File: config.mk
export PLATFORM = asap7
export DESIGN_NAME = rd_acc_burst
export DESIGN_NICKNAME = d
export VERILOG_FILES = /design/src/rtl/rd_acc_burst.sv
export SDC_FILE = /design/constraint.sdc
export NUM_CORES = 1
export LEC_CHECK = 0
export BUFFER_PORTS_ARGS = -buffer_cell BUFx2_ASAP7_75t_R
export CAP_MARGIN = 20
export CORE_AREA = 1 1 22.2 22.4
export CORNER = TC
export CTS_BUF_LIST = BUFx2_ASAP7_75t_R BUFx4_ASAP7_75t_R BUFx8_ASAP7_75t_R
export DETAILED_ROUTE_END_ITERATION = 6
export DIE_AREA = 0 0 23.2 23.4
export SLEW_MARGIN = 40
export SYNTH_ARGS = -nofsm -noshare
export SYNTH_HDL_FRONTEND = slang
export SYNTH_SLANG_ARGS = --single-unit
File: constraint.sdc
# times in ps, capacitances in fF
create_clock -name clk -period 803 [get_ports clk]
set_input_delay 0 -clock clk [delete_from_list [all_inputs] [get_ports clk]]
set_output_delay 0 -clock clk [all_outputs]
set_load 0.5 [all_outputs]
File: src/rtl/rd_acc_burst.sv
// Burst register-read accessor: one REGIF master read per word with address
// auto-increment, per-word timeout, and a 4-phase {code,data} response per word.
module rd_acc_burst #(
  parameter int          DATA_W      = 32,
  parameter int          LEN_W       = 4,
  parameter int          TIMEOUT_CYC = 1024,
  parameter logic [31:0] ACK_CODE    = 32'h1,
  parameter logic [31:0] NACK_CODE   = 32'h2,
  parameter logic [31:0] TMO_CODE    = 32'h3
) (
  input  logic                 clk,
  input  logic                 rst_n,
  input  logic [31:0]          acc_addr,
  input  logic [LEN_W-1:0]     acc_len,
  input  logic                 acc_en,
  output logic                 acc_en_ack,
  output logic                 IP2Bus_MstRd_Req,
  output logic [31:0]          IP2Bus_Mst_Addr,
  input  logic                 Bus2IP_Mst_CmdAck,
  input  logic                 Bus2IP_Mst_Cmplt,
  input  logic                 Bus2IP_Mst_Error,
  input  logic [DATA_W-1:0]    Bus2IP_MstRd_d,
  input  logic                 Bus2IP_MstRd_src_rdy_n,
  output logic                 snd_resp,
  input  logic                 snd_resp_ack,
  output logic [31+DATA_W:0]   resp,
  input  logic                 my_regif,
  output logic                 drv_regif,
  output logic                 busy
);

  localparam int               TMR_W     = $clog2(TIMEOUT_CYC) + 1;
  localparam logic [TMR_W-1:0] TMR_LAST  = TMR_W'(TIMEOUT_CYC - 1);
  localparam logic [31:0]      ADDR_STEP = 32'(DATA_W / 8);

  typedef enum logic [2:0] {
    S_IDLE, S_GRANT, S_REQ, S_WAIT, S_RESP, S_RACK, S_RREL
  } state_t;

  state_t             state;
  logic [1:0]         acc_en_sync;
  logic [1:0]         ack_sync;
  logic               acc_en_s;
  logic               ack_s;
  logic               armed;
  logic [31:0]        cur_addr;
  logic [LEN_W-1:0]   remaining;
  logic [TMR_W-1:0]   timer;
  logic               err_flag;
  logic               tmo_flag;
  logic [DATA_W-1:0]  data_reg;

  assign acc_en_s = acc_en_sync[1];
  assign ack_s    = ack_sync[1];

  // The request synchroniser resets high so a host level still asserted across
  // reset is not mistaken for a fresh low-to-high request.
  always_ff @(posedge clk or negedge rst_n) begin
    if (!rst_n) begin
      acc_en_sync <= 2'b11;
      ack_sync    <= 2'b00;
    end else begin
      acc_en_sync <= {acc_en_sync[0], acc_en};
      ack_sync    <= {ack_sync[0], snd_resp_ack};
    end
  end

  always_ff @(posedge clk or negedge rst_n) begin
    if (!rst_n) begin
      state            <= S_IDLE;
      armed            <= 1'b0;
      cur_addr         <= '0;
      remaining        <= '0;
      timer            <= '0;
      err_flag         <= 1'b0;
      tmo_flag         <= 1'b0;
      data_reg         <= '0;
      acc_en_ack       <= 1'b0;
      IP2Bus_MstRd_Req <= 1'b0;
      IP2Bus_Mst_Addr  <= '0;
      snd_resp         <= 1'b0;
      resp             <= '0;
      drv_regif        <= 1'b0;
      busy             <= 1'b0;
    end else begin
      acc_en_ack <= 1'b0;
      if (!acc_en_s) armed <= 1'b1;

      case (state)
        S_IDLE: begin
          if (acc_en_s && armed) begin
            armed      <= 1'b0;
            acc_en_ack <= 1'b1;
            cur_addr   <= acc_addr;
            remaining  <= (acc_len == '0) ? LEN_W'(1) : acc_len;
            err_flag   <= 1'b0;
            tmo_flag   <= 1'b0;
            busy       <= 1'b1;
            state      <= S_GRANT;
          end
        end

        S_GRANT: begin
          if (my_regif) begin
            drv_regif <= 1'b1;
            state     <= S_REQ;
          end
        end

        S_REQ: begin
          IP2Bus_MstRd_Req <= 1'b1;
          IP2Bus_Mst_Addr  <= cur_addr;
          timer            <= '0;
          err_flag         <= 1'b0;
          tmo_flag         <= 1'b0;
          state            <= S_WAIT;
        end

        S_WAIT: begin
          timer <= timer + TMR_W'(1);
          if (Bus2IP_Mst_CmdAck) IP2Bus_MstRd_Req <= 1'b0;
          if (Bus2IP_Mst_Cmplt && Bus2IP_Mst_Error) err_flag <= 1'b1;
          // Data arriving in the timeout cycle still counts as a good read.
          if (!Bus2IP_MstRd_src_rdy_n) begin
            data_reg         <= Bus2IP_MstRd_d;
            IP2Bus_MstRd_Req <= 1'b0;
            state            <= S_RESP;
          end else if (timer == TMR_LAST) begin
            data_reg         <= '0;
            IP2Bus_MstRd_Req <= 1'b0;
            tmo_flag         <= 1'b1;
            state            <= S_RESP;
          end
        end

        S_RESP: begin
          resp     <= {tmo_flag ? TMO_CODE : (err_flag ? NACK_CODE : ACK_CODE), data_reg};
          snd_resp <= 1'b1;
          state    <= S_RACK;
        end

        S_RACK: begin
          if (ack_s) begin
            snd_resp <= 1'b0;
            state    <= S_RREL;
          end
        end

        S_RREL: begin
          if (!ack_s) begin
            if (err_flag || tmo_flag || remaining == LEN_W'(1)) begin
              drv_regif <= 1'b0;
              busy      <= 1'b0;
              state     <= S_IDLE;
            end else begin
              remaining <= remaining - LEN_W'(1);
              cur_addr  <= cur_addr + ADDR_STEP;
              err_flag  <= 1'b0;
              state     <= S_REQ;
            end
          end
        end

        default: state <= S_IDLE;
      endcase
    end
  end

endmodule

Word-level counts from Yosys, hierarchy flattened
Index checks and enable logic that the tools add are counted.

cells by class
  $add $sub $neg = 3
  multipliers = 0
  div/mod/pow operators = 0
  $lt $le $gt $ge = 0
  equal/unequal tests = 20
  shifts and indexed selects = 0
  muxes and demuxes = 47
  bitwise operators = 0
  reduce and logical (&&, ||, !) cells = 21

operators with widths
  kind                                                    number
  two-way mux 32 bit                                      5
  case mux 32 bit (2 select lines)                        1
  adder 32 x 3 -> 32 bit (second input constant)          1
  case mux 11 bit (2 select lines)                        1
  case mux 3 bit (7 select lines)                         1
  two-way mux 1 bit                                       19
  two-way mux 3 bit                                       6
  inequality test 2 bit (second input constant)           9
  two-way mux 4 bit                                       4
  AND reduction 4 bit                                     4
  adder 11 x 1 -> 11 bit (second input constant)          1
  equality test 11 x 10 -> 1 bit (second input constant)  1
  AND reduction 5 bit                                     2
  equality test 3 bit (second input constant)             3
  case mux 1 bit (2 select lines)                         4
  case mux 4 bit (2 select lines)                         1
  nonzero test 2 bit                                      4
  equality test 3 x 2 -> 1 bit (second input constant)    2
  two-way mux 2 bit                                       3
  AND reduction 2 bit                                     3
  equality test 4 x 1 -> 1 bit (second input constant)    1
  zero test 4 bit                                         1
  inequality test 4 bit (second input constant)           1
  case mux 1 bit (4 select lines)                         1
  10 further kinds                                        12

storage, ports and cells
  register bits after elaboration = 190
  latch bits = 0
  RAM bits = 0
  ROM bits = 0
  output and inout bits = 101
  logic and storage cells = 108
  memories = 0

Depth between registers and ports, before layout
  word-level depth = 5
  gate-level depth with buffers = 7

Worst setup path after synthesis
Ideal clock, no wire load.

  path kind = register to register
  start = reg cur_addr[2]
  end = reg cur_addr[26]
  setup time = 28.6 ps
  arrival time = 287.3 ps
  required time = 774.4 ps
  slack = 487.1 ps
  stages on the path, launching flop included = 8
  buffers on the path = 2
  period minus slack after synthesis = 315.9 ps
  cells stage by stage = DFFASRHQNx1 > OR4x1 > BUFx3 > OR4x1 > BUFx6f > OR4x1 > AO21x1 > AOI22x1

on the way
  cells in the longest elaborated chain, start to end = 4

ends and longest elaborated chain
  element                           line  source
  start, declared                   46    logic [31:0] cur_addr;
  start signal, assigned            94    cur_addr <= acc_addr;
  start signal, assigned            157   cur_addr <= cur_addr + ADDR_STEP;
  adder 32 x 3 -> 32 bit            157
  two-way mux 32 bit                151   if (err_flag || tmo_flag || remaining == LEN_W'(1)) begin
  two-way mux 32 bit                150   if (!ack_s) begin
  case mux 32 bit (2 select lines)  89    case (state)

No other way between the ends. The select of a mux whose other input is x is not followed.
A chain may end at the register's enable or synchronous reset.

Worst setup path in the final report
  start = reg state[2]
  end = reg cur_addr[8]

on the way
  cells in the longest elaborated chain, start to end = 3
  elaborated cells between the ends (all ways) = 8
  classes of those cells = 4 x eq/ne; 1 x mux; 3 x reduce/logical

ends and longest elaborated chain
  element                                                                       line  source
  start, declared                                                               40    state_t state;
  start signal, assigned                                                        70    state <= S_IDLE;
  start signal, assigned                                                        99    state <= S_GRANT;
  start signal, assigned                                                        106   state <= S_REQ;
  equality test 3 bit or zero test 3 bit (tied branches)                        89
  inequality test 2 bit (no source line) or nonzero test 2 bit (tied branches)  -
  AND reduction 4 bit (no source line)                                          -

Parallel ways exist; a longest one is shown, timed or not.

==> reports/metrics.cfg <==
[status]
outcome = finished clean

[cells_and_area]
layout_common_cells = BUFx2 (467), DFFASRHQNx1 (160), TIEHIx1 (160)
fin_area_um2 = 167.0
nNetsFinal = 1517
antenna_cells = 0
n_fill_cell = 2081
largest_register_ff_count = 34
area_growth_pct = 39.38
regMostFlops = resp
seq_area_um2 = 60.65
drive_gt1_share_pct = 43.63
final_common_cell = BUFx2
multi_input_area_um2 = 46.31

[route]
ant_nets = 0
drtPass1Iterations = 4
dr_total_vias = 9971
viasPerCell = 6.197
drtIter0Drc = 270
wl_per_cell_um = 1.840
drc = 0
drt_wl_total_um = 2960

[worst_setup_path]
reg2reg_depth = 8
worstPathArrival_ps = 545
endpoint_kind = flop
worstSetupStartpointType = flop
r2r-start = state[2]
r2r-end = cur_addr[8]
critical_path.max_fanout = 22
endpoint = cur_addr[8]
startpoint = state[2]
worstSetupPathType = reg -> reg
reg2reg_slack_ps = 323
required_ps = 868

[logic_synthesis]
synthArstFlopShare_pct = 100.0
synth.avg_cell_area_um2 = 0.1435
ys_types = 36
synth_flop_cell = DFFASRHQNx1
netlist_area_um2 = 119.8
syn_inst = 835
synth-seq-cells = 160
ys_warn_count = 1
synth-seq-area-share_pct = 50.63

[timing]
rsz0062_at_grt = no
skew_ps = 6.282
max_freq_ghz = 2.084
hold_viol_final = 0
setup_viol = 0
slew_headroom_pct = 40.19
slew_viol_final = 0
period_minus_slack_ps = 479.8
finalCritPeriodShare_pct = 59.75
timing.hold.ws_ps = 5.355
worstMarginPinSlew_ps = 191.4
fin_setup_tns_ps = 0

[power]
power.leakage_nw = 113.1
vdd_drop_max_v = 0.002659
powerDensity_nw_per_um2 = 7095
fin_total_pwr_mw = 1.185

[floorplanning]
fp.dieW_um = 23.20
die-area_um2 = 542.9
initial_utilization_pct = 26.87
core_um2 = 445.8
rows = 78
io_pins = 178
dieHeight_um = 23.40

[worst_hold_path]
min_path_type = in -> reg

[placed_design]
gp_congestion = 0.5412
dp_hpwl_um = 1900
io_buffers = 147
place_area_um2 = 137.8

[cts]
h-tree-depth = 4
cts.sinks = 160
cts_setup_buffers = 0
cts_buffers = 17
path_clk_slew_ps = 18
cts_buffer_depth = 2
clk_latency_ps = 84
cts_hold_buf = 257
root_buffer = BUFx4
cts_tree = built

[grt]
grt_max_degree = 88
grt_pass1_wl_um = 4614
track_usage_pct = 6.532
grt_pass1_vias = 9291
grt_overflow = 0

[job]
cap_violations = 0

critical path: stages, from the launching register on:
cell and delay (ps):
DFFASRHQNx1 103, NOR2x1 77, NAND2x1 99, BUFx3 66
OR2x2 39, OAI22x1 12, BUFx2 22, AOI22x1 13
BUFx2 22
Yosys cell counts, types with 2 or more instances:
| cell type | number | share of area (%) |
|---|---|---|
| DFFASRHQNx1 | 160 | 51 |
| INVx1 | 147 | 5.4 |
| OA21x2 | 88 | 7.5 |
| NAND2x1 | 74 | 5.4 |
| BUFx2 | 73 | 4.4 |
| AO21x1 | 50 | 3.7 |
| AO22x1 | 42 | 4.6 |
| OR4x1 | 32 | 2.7 |
| OR3x1 | 22 | 1.6 |
| OAI21x1 | 18 | 1.8 |
| AND3x1 | 15 | 1.1 |
| AOI22x1 | 15 | 1.8 |
| NOR2x1 | 12 | 0.88 |
| OR2x2 | 12 | 0.88 |
| AND2x2 | 11 | 0.80 |
| AOI21x1 | 11 | 1.1 |
| OAI22x1 | 9 | 1.1 |
| BUFx3 | 7 | 0.51 |
| OR5x1 | 7 | 0.68 |
| AND4x1 | 4 | 0.34 |
| AO32x1 | 3 | 0.29 |
| AOI211x1 | 3 | 0.44 |
| NOR3x1 | 3 | 0.40 |
| AO221x1 | 2 | 0.24 |
| BUFx6f | 2 | 0.24 |
| OA211x2 | 2 | 0.19 |
| OA22x2 | 2 | 0.24 |
routing by layer:
metal | up-vias | wire (um) | share of wire [%] | track usage [%]
M2 | 5484 | 1113 | 38 | 14.48
M6 | 0 | 0 | 0 | 0
M7 | - | 0 | 0 | 0
M4 | 132 | 285 | 9.6 | 2.438
M1 | 3776 | - | - | -
M3 | 579 | 1421 | 48 | 12.64
M5 | 0 | 140 | 4.7 | 2.637
layout make-up:
cell class              count  share of cell area, %
flip-flops and latches    160                  36.32
multi-input cells         443                  27.73
repair buffers            481                  21.67
tie cells                 190                  4.977
inverters                 147                  3.851
well taps                 156                  2.724
clock buffers              20                  1.991
clock inverters            12                 0.7334
logic make-up after synthesis:
group | Yosys count | share of synthesized area (%)
xor+xnor | 1 | 0.1339
simple gates | 193 | 14.91
other cells | 2 | 0.07302
compound gates | 249 | 23.60
flops | 160 | 50.63
buf+inv | 230 | 10.66
where the power goes:
group	total, mW	switching, mW	internal (mW)
combinational	0.534	0.246	0.288
sequential	0.472	0.0851	0.387
clock	0.179	0.0929	0.0857
total	1.18	0.424	0.761
through the flow:
stage | worst slack [ps] | utilization (%) | std cells
after floorplan | 487.1 | - | 1023
after global placement | 360.9 | 30.84 | 1249
after detailed placement | 354.5 | 30.92 | 1251
after CTS | 320.4 | 36.16 | 1540
after global routing | 301.6 | 37.46 | 1609
final | 323.2 | 37.46 | 1609
how the worst min path moves through the flow:
stage                     cells after the start               start              to  slack (ps)
after floorplan                               0               rst_n  acc_en_sync[0]         -27
after global placement                        1        snd_resp_ack     ack_sync[0]           6
after detailed placement                      1              acc_en  acc_en_sync[0]           6
after CTS                                     5  Bus2IP_MstRd_d[18]    data_reg[18]         -19
after global routing                          6  Bus2IP_MstRd_d[28]    data_reg[28]         0.2
final                                         6  Bus2IP_MstRd_d[28]    data_reg[28]           5
(Power assumes the default switching activity.)
